### src/rtl/plcp_frame_parser.sv
// 802.11a PLCP receive-side frame parser: preamble hunt, SIGNAL decode and
// check, SERVICE strip, PSDU octet packing, tail/pad consumption.
module plcp_frame_parser #(
    parameter int unsigned                PREAMBLE_BITS    = 96,
    parameter logic [PREAMBLE_BITS-1:0]   PREAMBLE_PATTERN = {12{8'hAA}},
    parameter int unsigned                MAX_LENGTH       = 4095,
    parameter bit                         CHECK_RESERVED   = 1'b1
) (
    input  logic        clk_i,
    input  logic        rst_ni,
    input  logic        bit_i,
    input  logic        bit_valid_i,
    output logic [7:0]  data_o,
    output logic        data_valid_o,
    output logic        frame_start_o,
    output logic        header_valid_o,
    output logic [3:0]  rate_o,
    output logic [11:0] length_o,
    output logic        frame_end_o,
    output logic        error_o,
    output logic [2:0]  error_code_o,
    output logic        busy_o
);

    typedef enum logic [3:0] {
        IDLE, SIG_RATE, SIG_RSVD, SIG_LEN, SIG_PAR, SIG_TAIL,
        SERVICE, PSDU, TAIL, PAD
    } state_e;

    state_e                   state_q, state_d;
    logic [14:0]              cnt_q, cnt_d, cnt_limit;
    logic [7:0]               sym_q, sym_d, sym_next, ndbps_q, ndbps_d;
    logic [PREAMBLE_BITS-1:0] hist_q, hist_d, hist_shift;
    logic [23:0]              sig_q, sig_d, sig_full;
    logic [7:0]               byte_q, byte_d, data_q, data_d;
    logic [3:0]               rate_q, rate_d, sig_rate;
    logic [11:0]              length_q, length_d, sig_len;
    logic [2:0]               code_q, code_d, sig_code;
    logic                     dv_q, dv_d, fs_q, fs_d, hv_q, hv_d;
    logic                     fe_q, fe_d, err_q, err_d;
    logic                     state_last, sym_wrap, preamble_hit, sig_last;

    // Data bits per OFDM symbol for each legal rate; 0 marks an illegal rate.
    function automatic logic [7:0] ndbps_of(input logic [3:0] r);
        unique case (r)
            4'b1101: return 8'd24;
            4'b1111: return 8'd36;
            4'b0101: return 8'd48;
            4'b0111: return 8'd72;
            4'b1001: return 8'd96;
            4'b1011: return 8'd144;
            4'b0001: return 8'd192;
            4'b0011: return 8'd216;
            default: return 8'd0;
        endcase
    endfunction

    // SIGNAL word as it stands once the current bit is included (bit 0 = first received).
    assign sig_full     = {bit_i, sig_q[23:1]};
    assign sig_rate     = {sig_full[0], sig_full[1], sig_full[2], sig_full[3]};
    assign sig_len      = sig_full[16:5];
    assign hist_shift   = {hist_q[PREAMBLE_BITS-2:0], bit_i};
    assign preamble_hit = (hist_shift == PREAMBLE_PATTERN);
    assign sym_next     = (sym_q == ndbps_q - 8'd1) ? 8'd0 : sym_q + 8'd1;
    assign sym_wrap     = (sym_next == 8'd0);
    assign state_last   = (cnt_q == cnt_limit);
    assign sig_last     = bit_valid_i && (state_q == SIG_TAIL) && state_last;

    // SIGNAL checks in priority order; 0 means the header is good.
    always_comb begin
        // NOTE: every combinational output gets a default first so no latch is inferred.
        sig_code = 3'd0;
        if (ndbps_of(sig_rate) == 8'd0)                         sig_code = 3'd1;
        else if (CHECK_RESERVED && sig_full[4])                 sig_code = 3'd2;
        else if (sig_full[17] != ^sig_full[16:0])               sig_code = 3'd3;
        else if (|sig_full[23:18])                              sig_code = 3'd4;
        else if (sig_len == 12'd0 || 32'(sig_len) > MAX_LENGTH) sig_code = 3'd5;
    end

    // Last-bit count for each counted state.
    always_comb begin
        cnt_limit = '0;
        unique case (state_q)
            SIG_RATE: cnt_limit = 15'd3;
            SIG_LEN:  cnt_limit = 15'd11;
            SIG_TAIL: cnt_limit = 15'd5;
            SERVICE:  cnt_limit = 15'd15;
            PSDU:     cnt_limit = {length_q - 12'd1, 3'b111};
            TAIL:     cnt_limit = 15'd5;
            default:  cnt_limit = 15'd0;
        endcase
    end

    // State register.
    always_ff @(posedge clk_i or negedge rst_ni) begin
        if (!rst_ni) state_q <= IDLE;
        // NOTE: sequential state uses non-blocking assignment so all flops update together.
        else         state_q <= state_d;
    end

    // Next-state logic; nothing moves without a valid bit.
    always_comb begin
        state_d = state_q;
        if (bit_valid_i) begin
            unique case (state_q)
                IDLE:     if (preamble_hit) state_d = SIG_RATE;
                SIG_RATE: if (state_last)   state_d = SIG_RSVD;
                SIG_RSVD:                   state_d = SIG_LEN;
                SIG_LEN:  if (state_last)   state_d = SIG_PAR;
                SIG_PAR:                    state_d = SIG_TAIL;
                SIG_TAIL: if (state_last)   state_d = (sig_code == 3'd0) ? SERVICE : IDLE;
                SERVICE:  if (state_last)   state_d = PSDU;
                PSDU:     if (state_last)   state_d = TAIL;
                TAIL:     if (state_last)   state_d = sym_wrap ? IDLE : PAD;
                PAD:      if (sym_wrap)     state_d = IDLE;
                default:                    state_d = IDLE;
            endcase
        end
    end

    // Datapath next values: bit counter, symbol counter, history, SIGNAL and octet shifters.
    always_comb begin
        cnt_d   = cnt_q;
        sym_d   = sym_q;
        ndbps_d = ndbps_q;
        hist_d  = hist_q;
        sig_d   = sig_q;
        byte_d  = byte_q;
        if (bit_valid_i) begin
            cnt_d = (state_q == IDLE || state_d != state_q) ? 15'd0 : cnt_q + 15'd1;
            if (state_q == IDLE) hist_d = hist_shift;
            if (state_q inside {SIG_RATE, SIG_RSVD, SIG_LEN, SIG_PAR, SIG_TAIL}) sig_d = sig_full;
            if (state_q == PSDU) byte_d = {bit_i, byte_q[7:1]};
            if (state_q inside {SERVICE, PSDU, TAIL, PAD}) sym_d = sym_next;
            if (sig_last && sig_code == 3'd0) begin
                sym_d   = 8'd0;
                ndbps_d = ndbps_of(sig_rate);
            end
        end
        // A fresh hunt never sees bits from the frame just left.
        if (state_d == IDLE && state_q != IDLE) hist_d = '0;
    end

    // Output next values: one-cycle strobes plus held header/error fields.
    always_comb begin
        dv_d     = 1'b0;
        fs_d     = 1'b0;
        hv_d     = 1'b0;
        fe_d     = 1'b0;
        err_d    = 1'b0;
        data_d   = data_q;
        rate_d   = rate_q;
        length_d = length_q;
        code_d   = code_q;
        if (bit_valid_i) begin
            unique case (state_q)
                IDLE: fs_d = preamble_hit;
                SIG_TAIL: if (state_last) begin
                    if (sig_code == 3'd0) begin
                        hv_d     = 1'b1;
                        rate_d   = sig_rate;
                        length_d = sig_len;
                    end else begin
                        err_d  = 1'b1;
                        code_d = sig_code;
                    end
                end
                PSDU: if (cnt_q[2:0] == 3'b111) begin
                    dv_d   = 1'b1;
                    data_d = {bit_i, byte_q[7:1]};
                end
                TAIL:    fe_d = state_last && sym_wrap;
                PAD:     fe_d = sym_wrap;
                default: ;
            endcase
        end
    end

    // Datapath and output registers; the history is reset with everything else.
    always_ff @(posedge clk_i or negedge rst_ni) begin
        if (!rst_ni) begin
            cnt_q    <= '0;
            sym_q    <= '0;
            ndbps_q  <= '0;
            hist_q   <= '0;
            sig_q    <= '0;
            byte_q   <= '0;
            data_q   <= '0;
            rate_q   <= '0;
            length_q <= '0;
            code_q   <= '0;
            dv_q     <= 1'b0;
            fs_q     <= 1'b0;
            hv_q     <= 1'b0;
            fe_q     <= 1'b0;
            err_q    <= 1'b0;
        end else begin
            cnt_q    <= cnt_d;
            sym_q    <= sym_d;
            ndbps_q  <= ndbps_d;
            hist_q   <= hist_d;
            sig_q    <= sig_d;
            byte_q   <= byte_d;
            data_q   <= data_d;
            rate_q   <= rate_d;
            length_q <= length_d;
            code_q   <= code_d;
            dv_q     <= dv_d;
            fs_q     <= fs_d;
            hv_q     <= hv_d;
            fe_q     <= fe_d;
            err_q    <= err_d;
        end
    end

    assign data_o         = data_q;
    assign data_valid_o   = dv_q;
    assign frame_start_o  = fs_q;
    assign header_valid_o = hv_q;
    assign rate_o         = rate_q;
    assign length_o       = length_q;
    assign frame_end_o    = fe_q;
    assign error_o        = err_q;
    assign error_code_o   = code_q;
    assign busy_o         = (state_q != IDLE);

endmodule

### config.mk
export PLATFORM = ihp-sg13g2
export DESIGN_NAME = plcp_frame_parser
export DESIGN_NICKNAME = d
export VERILOG_FILES = /design/src/rtl/plcp_frame_parser.sv
export SDC_FILE = /design/constraint.sdc
export NUM_CORES = 1
export LEC_CHECK = 0
export ABC_CLOCK_PERIOD_IN_PS = 3100
export BUFFER_PORTS_ARGS = -buffer_cell sg13g2_buf_2
export CAP_MARGIN = 20
export CORE_MARGIN = 24
export CORE_UTILIZATION = 25
export DETAILED_ROUTE_END_ITERATION = 6
export GPL_ROUTABILITY_DRIVEN = 0
export GPL_TIMING_DRIVEN = 1
export SETUP_SLACK_MARGIN = 0.02
export SLEW_MARGIN = 10
export SYNTH_ARGS = -nofsm -noshare
export SYNTH_HDL_FRONTEND = slang
export SYNTH_SLANG_ARGS = --single-unit
### constraint.sdc
create_clock -name clk_i -period 3.1 [get_ports clk_i]
set_clock_uncertainty 0.1 [all_clocks]
set_input_delay 0.31 -clock clk_i [delete_from_list [all_inputs] [get_ports clk_i]]
set_output_delay 0.31 -clock clk_i [all_outputs]
set_load 0.02 [all_outputs]
==> summary.txt, run 1 <==
Run status
  – Status: complete, but fails checks
  – Failing checks: max-fanout violations

Finish
  – Commonest non-fill, non-tap cell in the layout: dfrbpq_1
  – Most frequent cells in the layout: dfrbpq_1 (190), o21ai_1 (129), buf_1 (128)
  – Post-Layout Cell Count: 1174
  – Antenna cells: 0
  – Util after Layout: between 20% and 30%
  – Final Cell Area: 19900 um2
  – Filler cell count: around 4900
  – Share of post-route cells with drive strength above 1: 8.94%
  – Nets: 1178
  – Synthesis-to-layout area growth: 8.31%

Global routing
  – Vias in the first global route: 7969
  – First-pass GRT wire length: ~53000 um
  – Largest net degree at the start of global routing: 17
  – Global route overflow: 0
  – GRT Overall Usage: between 4 and 5%
  – Initial antenna violation count: 0

Yosys
  – Syn Nets: 1057
  – Avg Synthesized Cell Area: 17.5 um2
  – Synth Warn #: 1
  – Synth Register Bits: 190
  – Mapped Area: 18400 um2
  – Synth Instances: 1053
  – Sequential area share after synthesis: 50.6%
  – Yosys cell types: 37

Routing
  – First DRT Iteration DRCs: 405
  – Routed wl Metal4: 922 um
  – DRT Pass-1 Iters: 4
  – Metal2 wire length: roughly 18000 um
  – Routed len/inst: 28.3 um
  – Vias/cell: between 6 and 7
  – Drt total wl: 33200 um
  – Metal3 wire length: 14600 um
  – Routed Antenna Nets: 0
  – DRC: 0
  – Vias: around 8100

Placement
  – Pre-CTS setup slack: 0.181 ns
  – Port Buffer Count: 36
  – HPWL after detailed placement: 24600 um
  – DP Cell Count: 1121
  – Post-DP Area: 18400 um2

Setup path
  – Crit path DAT: 3.00 ns
  – Critical path depth in cells: 15
  – Flop-to-flop setup slack: 0.25 ns
  – Crit. End Element: flop
  – Worst Setup Start Kind: flop
  – Crit Path Max Fanout: 8
  – Reg2Reg Depth: 15
  – Worst setup endpoint: hist_q[64]
  – FF-to-FF End: hist_q[64]
  – Worst Path Buf+Inv: 5
  – Worst path max stage delay: ~0.27 ns
  – CP Data Required Time: 3.25 ns
  – Worst R2R Start: state_q[1]
  – Crit path launch: state_q[1]
  – Most frequent CP cell: buf_1
  – Cell family with most CP delay: simple AND/OR/NAND/NOR gates
  – WS Path Type: flop to flop
  – Slowest CP cell: dfrbpq_1
  – CP cell instances: buf_2 > nor2b_2 > nand3_1 > xnor2_1 > a221oi_1 > nand4_1 > nor4_2 > buf_2 > buf_1 > mux2_1 > nand3_1 > nor3_2 > buf_1 > buf_1 > o21ai_1

Clock tree
  – CTS Buf Count: 49
  – Buffer depth of the longest clock path: 3
  – H-tree depth: 5
  – CTS tree: done
  – Reg clk slew, reported paths: 0.03 ns
  – # clock sinks: 190
  – Root buffer cell: buf_8
  – Clk Latency, worst-skew pair: 0.38 ns

STA
  – Unrepaired setup endpoints after global routing: no
  – Post-route setup slack: 0.248 ns
  – Max-fanout violation count: 1
  – Setup-failing EPs final: 0
  – Tcrit/Tclk final: 92.0%
  – Slew @ Worst Pin: approximately 0.36 ns
  – Relative slew margins: between 80% and 90%
  – Setup TNS: 0 ns
  – FMAX: approximately 0.35 GHz
  – Final hold vios: 0
  – Slew Limit Fails: 0
  – Fin crit period: 2.85 ns

Job
  – Max Cap Viol: 0

Floorplanning
  – Total die area: 102000 um2
  – Die H: 319 um
  – FP Rows: between 70 and 80
  – Tapcells: 0
  – # IOs: 37
  – Horiz. Die Dim: 319 um
  – Core box area: 72700 um2
  – Initial Utilization: 25.3%

Pwr
  – VDD IR max: ~0.007 V
  – Lkg Pwr: 3420 nW
  – PD cells: 325 nW/um2

Worst hold path
  – Hold Path Class: input pin to asynchronous set/reset pin
[state kept, by name, indices dropped and copies added, names as in the netlist]
register        count
header_valid_o      1
ndbps_q             6
data_o              8
error_code_o        3
frame_start_o       1
state_q             4
rate_o              4
hist_q             95
cnt_q              15
length_o           12
data_valid_o        1
sig_q              23
sym_q               8
frame_end_o         1
error_o             1
byte_q              7
[worst reg2reg max path, stage by stage, from the launching register on]
cell	delay (ns)
dfrbpq_1	0.27
buf_2	0.15
nor2b_2	0.16
nand3_1	0.13
xnor2_1	0.12
a221oi_1	0.12
nand4_1	0.18
nor4_2	0.15
buf_2	0.14
buf_1	0.18
mux2_1	0.15
nand3_1	0.12
nor3_2	0.22
buf_1	0.22
buf_1	0.20
o21ai_1	0.10
[per-stage QoR]
step | hold slack [ns] | power (mW)
2_1_floorplan | 0.181 | 4.06
3_3_place_gp | 0.175 | 4.18
3_5_place_dp | 0.180 | 4.21
4_1_cts | 0.0908 | 6.51
5_1_grt | 0.0897 | 6.70
6_report | 0.0981 | 6.48
[report_power, final]
group / internal (mW) / switching, mW / total, mW
Sequential: 3.39 / 0.132 / 3.52
Clock: 1.53 / 0.757 / 2.29
Combinational: 0.314 / 0.351 / 0.665
Total: 5.23 / 1.24 / 6.48
[cell usage after synthesis]
cell	instances	area [um2]
and2_1	12	109
nor4_1	22	240
nand2b_1	19	172
nor3_2	2	32.7
nor3_1	28	254
and4_1	7	102
buf_4	7	102
or3_1	5	63.5
inv_1	36	196
buf_8	14	330
nand3_1	23	209
dfrbpq_1	190	9310
a21oi_1	22	200
nor2b_2	1	12.7
nor2_2	2	21.8
a22oi_1	99	1070
nor2b_1	16	145
mux2_1	60	1090
buf_16	7	318
a221oi_1	10	145
a21oi_2	1	14.5
or2_1	11	99.8
nor4_2	3	65.3
or4_1	4	58.1
xor2_1	9	131
nand2b_2	2	29.0
nand4_1	18	196
nor2_1	44	319
o21ai_1	129	1170
nand2_1	127	922
buf_1	50	363
a21o_1	13	165
and3_1	4	50.8
buf_2	23	209
xnor2_1	28	406
nand3b_1	3	38.1
nand2_2	2	21.8
[layout make-up]
cell class | count | area, um2 | area share (%)
Clock buffer | 49 | 1500 | 7.55
Clock inverter | 2 | 10.9 | 0.0547
Multi-Input combinational cell | 726 | 7560 | 38.0
Timing Repair Buffer | 171 | 1330 | 6.70
Sequential cell | 190 | 9310 | 46.7
Inverter | 36 | 196 | 0.984
[per-layer routing]
metal,vias up,part of all wire (%),GRT usage [%]
Metal3,193,44,6.74
Metal5,-,0,0
Metal2,3753,53,10.5
Metal1,4123,-,-
Metal4,0,2.8,0.00830
[what timing repair did]
action                     in CTS  in global routing
setup endpoints to repair       0                 57
resized for setup               0                  1
setup buffers                   0                  2
hold buffers                    0                  0
[worst min-delay path by stage]
stage	endpoint	slack [ns]	cells past startpoint
finish	hist_q[44]	0.1	1
floorplan	hist_q[94]	0.18	2
global route	hist_q[54]	0.09	1
CTS	hist_q[44]	0.09	1
global placement	error_code_o[2]	0.17	2
detailed placement	error_code_o[2]	0.18	2
[cells by family after synthesis]
| family | count (synthesis) | share of synthesized area [%] |
|---|---|---|
| AND/OR/NAND/NOR | 355 | 17.2 |
| flip-flops | 190 | 50.6 |
| AO/OA/AOI/OAI | 274 | 15.1 |
| buffers and inverters | 137 | 8.25 |
| multiplexers | 60 | 5.92 |
| XOR/XNOR | 37 | 2.92 |
Power figures use the tool's default switching activity.
==> run 2: changes to the inputs <==
BUFFER_PORTS_ARGS = -buffer_cell sg13g2_buf_4   (was -buffer_cell sg13g2_buf_2)
==> run 2 against run 1 <==
The run still ends with max-fanout violations unresolved. Critical path depth did not move. First-iteration DRC count rose by 9.9%. Sequential power barely moved. Sequential share of layout area fell by 0.39 points. Total power barely moved. Fmax rose by 0.34%.
==> summary.txt, run 2 (synthesis gave the netlist of run 1 again) <==
Run status
  – Status: complete, but fails checks
  – Failing checks: max-fanout violations

Global routing
  – Initial antenna violation count: 0 (unchanged)
  – Largest net degree at the start of global routing: 17 (unchanged)
  – Vias in the first global route: 8131 (+2.0%)
  – GRT Overall Usage: 4.26% (+0.035 points)
  – Global route overflow: 0 (unchanged)
  – First-pass GRT wire length: 53300 um (+1.2%)

STA
  – Unrepaired setup endpoints after global routing: no
  – Hold WS: 0.0604 ns (-0.0377 ns)
  – Tcrit/Tclk final: 91.7% (-0.31 points)
  – Slew @ Worst Pin: 0.343 ns (-0.0173 ns)
  – Setup-failing EPs final: 0 (unchanged)
  – Slew Limit Fails: 0 (unchanged)
  – FMAX: 0.352 GHz (+0.34%)
  – Setup TNS: 0 ns (unchanged)
  – Final hold vios: 0 (unchanged)
  – Relative slew margins: 86.3% (+0.69 points)
  – Fin crit period: 2.84 ns (-0.00974 ns)
  – Max-fanout violation count: 1 (unchanged)

Routing
  – Metal3 wire length: 14800 um (+1.5%)
  – DRC: 0 (unchanged)
  – First DRT Iteration DRCs: 445 (+9.9%)
  – Metal2 wire length: 17500 um (-0.88%)
  – Routed wl Metal4: 966 um (+4.8%)
  – DRT Pass-1 Iters: 4 (unchanged)
  – Routed Antenna Nets: 0 (unchanged)
  – Vias/cell: 6.95 (+1.2%)
  – Drt total wl: 33300 um (+0.31%)
  – Vias: 8116 (+0.58%)
  – Routed len/inst: 28.5 um (+0.91%)

Pwr
  – Total power draw: 6.48 mW (about the same)
  – Lkg Pwr: 3420 nW (about the same)
  – PD cells: 323 nW/um2 (-0.74%)
  – VDD IR max: 0.0207 V (+200%)

Finish
  – Nets: 1171 (-0.59%)
  – Filler cell count: 4815 (-0.91%)
  – Storage element area: 9310 um2 (unchanged)
  – Most frequent cells in the layout: dfrbpq_1 (190), o21ai_1 (129), nand2_1 (127)
  – Max FFs per register: 95 (unchanged)
  – Synthesis-to-layout area growth: 9.23%
  – Most flops, register: hist_q
  – Share of post-route cells with drive strength above 1: 9.17% (+0.23 points)
  – Commonest non-fill, non-tap cell in the layout: dfrbpq_1
  – Antenna cells: 0 (unchanged)
  – Largest registers: hist_q: 95 flops, sig_q: 23 flops, cnt_q: 15 flops
  – Area of the multi-input gates: 7560 um2 (unchanged)

Clock tree
  – # clock sinks: 190 (unchanged)
  – Reg clk slew, reported paths: 0.03 ns (about the same)
  – Root buffer cell: buf_8
  – Clk Latency, worst-skew pair: 0.37 ns (about the same)
  – H-tree depth: 5 (unchanged)
  – Setup Buffers After CTS: 0 (unchanged)
  – CTS resizes: 0 (unchanged)
  – Buffer depth of the longest clock path: 3 (unchanged)
  – CTS Buf Count: 49 (unchanged)
  – CTS tree: done
  – Hold Buf Count CTS: 0 (unchanged)

Placement
  – HPWL after detailed placement: 24400 um (-0.78%)
  – Port Buffer Count: 36 (unchanged)

Floorplanning
  – FP Rows: 71 (unchanged)
  – Core box area: 72700 um2 (unchanged)
  – Horiz. Die Dim: 319 um (unchanged)
  – Total die area: 102000 um2 (unchanged)
  – Tapcells: 0 (unchanged)
  – Initial Utilization: 25.3% (unchanged)
  – Die H: 319 um (unchanged)
  – # IOs: 37 (unchanged)

Setup path
  – Reg2Reg Depth: 15 (unchanged)
  – Crit. End Element: flop
  – Crit Path Max Fanout: 8 (unchanged)
  – Worst R2R Start: length_o[2]
  – FF-to-FF End: hist_q[4]
  – Crit path DAT: 2.99 ns (about the same)
  – CP Data Required Time: 3.25 ns (about the same)
  – Flop-to-flop setup slack: 0.26 ns (about the same)
  – Worst Setup Start Kind: flop
  – WS Path Type: flop to flop

Worst hold path
  – Hold Path Class: input pin to asynchronous set/reset pin

Job
  – Max Cap Viol: 0 (unchanged)
[run 2: area by class of cell]
class                           count  share of cell area [%]
Timing Repair Buffer              164                    7.48
Multi-Input combinational cell    726                    37.6
Inverter                           36                   0.976
Sequential cell                   190                    46.4
Clock inverter                      2                  0.0542
Clock buffer                       49                    7.49
[run 2: where the power goes]
part	total [mW]	switching (mW)	internal (mW)
combinational	0.664	0.344	0.319
sequential	3.52	0.137	3.39
clock	2.30	0.760	1.53
total	6.48	1.24	5.24
[run 2: worst max-delay path by stage]
stage	startpoint	end	slack, ns	cells past startpoint
floorplan	length_o[3]	hist_q[45]	0.74	15
global placement	length_o[2]	hist_q[3]	0.33	15
detailed placement	length_o[2]	hist_q[3]	0.28	15
CTS	length_o[2]	hist_q[3]	0.25	15
global route	state_q[0]	hist_q[3]	0.07	16
finish	length_o[2]	hist_q[4]	0.26	15
[run 2: routing by layer]
layer   GRT usage, %  share of wire [%]  vias to the layer above
Metal1             -                  -                     4097
Metal2          10.6                 53                     3789
Metal3          6.85                 44                      230
Metal4             0                2.9                        0
Metal5             0                  0                        -
[run 2: worst max-delay path, cell delays in order (launching register included)]
cell and delay [ns]:
dfrbpq_1 0.25, or4_1 0.28, nor3_1 0.22, mux2_1 0.21
nand2_1 0.05, nand4_1 0.13, nor4_2 0.23, buf_1 0.19
o21ai_1 0.12, a221oi_1 0.16, a221oi_1 0.10, nor3_2 0.14
buf_8 0.11, buf_1 0.16, buf_1 0.18, o21ai_1 0.09
[run 2: per-stage QoR]
stage	instance area, um2	cells	worst slack (ns)	util [%]
after floorplan	18400	1053	0.740	-
after global placement	18600	1116	0.334	25.6
after detailed placement	18600	1116	0.284	25.6
after CTS	20100	1167	0.248	27.6
after global routing	20100	1167	0.0689	27.6
final	20100	1167	0.258	27.6
==> run 3: changes to the inputs <==
--- a/config.mk
+++ b/config.mk
@@ -15,2 +15,3 @@
 export GPL_TIMING_DRIVEN = 1
+export MAX_ROUTING_LAYER = Metal4
 export SETUP_SLACK_MARGIN = 0.02
--- a/constraint.sdc
+++ b/constraint.sdc
@@ -4,2 +4,2 @@
 set_output_delay 0.31 -clock clk_i [all_outputs]
-set_load 0.02 [all_outputs]
+set_load 0.1 [all_outputs]
==> run 3 against run 2 <==
The run still ends with max-fanout violations unresolved. Final cell count rose by 0.43%. Count of clock-buffer cells in the layout did not move. Final area rose by 0.21%. Highest routed layer unchanged. Sequential cell count did not move. Sequential power barely moved. Utilization rose by 0.057 points.
==> summary.txt, run 3 (synthesis gave the netlist of run 1 again) <==
Run status
  – Status: complete, but fails checks
  – Failing checks: max-fanout violations

Finish
  – Filler cell count: 4841 (+0.54%)
  – Antenna cells: 0 (unchanged)
  – Commonest non-fill, non-tap cell in the layout: dfrbpq_1
  – Nets: 1176 (+0.43%)
  – Max FFs per register: 95 (unchanged)
  – Share of post-route cells with drive strength above 1: 9.13% (-0.039 points)
  – Largest registers: hist_q: 95 flops, sig_q: 23 flops, cnt_q: 15 flops
  – Synthesis-to-layout area growth: 9.46%
  – Util after Layout: 27.7% (+0.057 points)
  – Most frequent cells in the layout: dfrbpq_1 (190), o21ai_1 (129), nand2_1 (127)
  – Area of the multi-input gates: 7560 um2 (unchanged)
  – Most flops, register: hist_q
  – Storage element area: 9310 um2 (unchanged)

STA
  – Setup TNS: 0 ns (unchanged)
  – Tcrit/Tclk final: 91.9% (+0.18 points)
  – Setup-failing EPs final: 0 (unchanged)
  – Unrepaired setup endpoints after global routing: no
  – Max-fanout violation count: 1 (unchanged)
  – Slew Limit Fails: 0 (unchanged)
  – Final hold vios: 0 (unchanged)
  – Relative slew margins: 85.5% (-0.83 points)
  – Slew @ Worst Pin: 0.364 ns (+0.0209 ns)
  – Fin crit period: 2.85 ns (+0.00556 ns)
  – FMAX: 0.351 GHz (-0.19%)

Clock tree
  – Hold Buf Count CTS: 0 (unchanged)
  – Buffer depth of the longest clock path: 3 (unchanged)
  – Reg clk slew, reported paths: 0.03 ns (about the same)
  – CTS Buf Count: 49 (unchanged)
  – Setup Buffers After CTS: 0 (unchanged)
  – H-tree depth: 5 (unchanged)
  – # clock sinks: 190 (unchanged)
  – CTS tree: done
  – Root buffer cell: buf_8
  – CTS resizes: 0 (unchanged)
  – Clk Latency, worst-skew pair: 0.38 ns (about the same)

Global routing
  – First-pass GRT wire length: 53600 um (+0.70%)
  – Global route overflow: 0 (unchanged)
  – Initial antenna violation count: 0 (unchanged)
  – Vias in the first global route: 8208 (+0.95%)
  – Largest net degree at the start of global routing: 17 (unchanged)
  – GRT Overall Usage: 5.89% (+1.6 points)

Pwr
  – Lkg Pwr: 3410 nW (about the same)
  – PD cells: 325 nW/um2 (+0.60%)
  – VDD IR max: 0.00931 V (-55%)

Routing
  – Vias: 8051 (-0.80%)
  – Vias/cell: 6.87 (-1.2%)
  – Routed Antenna Nets: 0 (unchanged)
  – Drt total wl: 33100 um (-0.54%)
  – DRC: 0 (unchanged)
  – Routed len/inst: 28.3 um (-0.97%)
  – First DRT Iteration DRCs: 427 (-4.0%)
  – DRT Pass-1 Iters: 4 (unchanged)

Floorplanning
  – Total die area: 102000 um2 (unchanged)
  – FP Rows: 71 (unchanged)
  – Initial Utilization: 25.3% (unchanged)
  – Core box area: 72700 um2 (unchanged)
  – # IOs: 37 (unchanged)
  – Horiz. Die Dim: 319 um (unchanged)
  – Tapcells: 0 (unchanged)
  – Die H: 319 um (unchanged)

Setup path
  – Worst path max stage delay: 0.28 ns (about the same)
  – Crit. End Element: flop
  – CP cell instances: or4_1 > nor3_1 > mux2_1 > nand2_1 > nand4_1 > nor4_2 > buf_1 > o21ai_1 > a221oi_1 > a221oi_1 > nor3_2 > buf_8 > buf_1 > buf_1 > o21ai_1
  – Crit Path Max Fanout: 8 (unchanged)
  – Worst Path Buf+Inv: 4 (unchanged)
  – Slowest CP cell: or4_1
  – WS Path Type: flop to flop
  – Worst Setup Start Kind: flop
  – Most frequent CP cell: buf_1
  – CP Data Required Time: 3.25 ns (about the same)
  – Crit path DAT: 3.00 ns (about the same)
  – Cell family with most CP delay: simple AND/OR/NAND/NOR gates

Worst hold path
  – Hold Path Class: input pin to flop

Placement
  – Port Buffer Count: 36 (unchanged)
  – HPWL after detailed placement: 24700 um (+0.98%)

Job
  – Max Cap Viol: 0 (unchanged)
==> run 3: changes by cell type in the layout (fill, tap and decap cells not counted) <==
cell,before,now
buf_1,119,124
buf_2,6,5
buf_4,37,38
==> run 3: final timing paths <==
kind	startpoint	to	slack, ns	cells after the start
worst max register to register	length_o[2]	hist_q[63]	0.25	15
max in group asynchronous	rst_ni	length_o[7]	1.97	5
worst min-delay path	bit_i	sig_q[23]	0.07	2
worst max-delay path	length_o[2]	hist_q[63]	0.25	15
min in group asynchronous	rst_ni	hist_q[30]	0.20	2
worst min register to register	error_code_o[2]	error_code_o[2]	0.18	2
==> run 3: power by group <==
part           switching, mW  total (mW)  internal [mW]
Clock                  0.754        2.29           1.53
Combinational          0.400       0.722          0.323
Sequential             0.136        3.52           3.39
==> run 3: cell type report <==
cell class	instances	share of cell area (%)
Timing Repair Buffer	169	7.67
Sequential cell	190	46.3
Clock inverter	2	0.0541
Multi-Input combinational cell	726	37.6
Clock buffer	49	7.48
Inverter	36	0.974
==> run 3: worst reg2reg max path: cells and delay by family (launching register included) <==
kind | cells | stage delay, ns
multiplexers | 1 | 0.21
buffers and inverters | 4 | 0.66
AND/OR/NAND/NOR | 6 | 1.04
flip-flops | 1 | 0.24
AO/OA/AOI/OAI | 4 | 0.47
==> run 3: per-layer routing <==
metal / global-route usage (%) / routed length (um) / share of wire [%] / up-vias
Metal1: - / - / - / 4117
Metal2: 10.6 / 17500 / 53 / 3734
Metal3: 6.80 / 14600 / 44 / 200
Metal4: 0.0207 / 914 / 2.8 / 0
Metal5: - / 0 / 0 / -
==> run 3: stage by stage <==
stage | cell area [um2] | hold slack, ns | worst slack (ns) | total power, mW | cells
3_5_place_dp | 18600 | 0.179 | 0.305 | 4.27 | 1121
6_report | 20100 | 0.0734 | 0.252 | 6.54 | 1172
2_1_floorplan | 18400 | 0.181 | 0.477 | 4.11 | 1053
5_1_grt | 20100 | 0.0585 | 0.0745 | 6.76 | 1172
4_1_cts | 20100 | 0.0633 | 0.268 | 6.56 | 1172
3_3_place_gp | 18600 | 0.180 | 0.340 | 4.25 | 1121
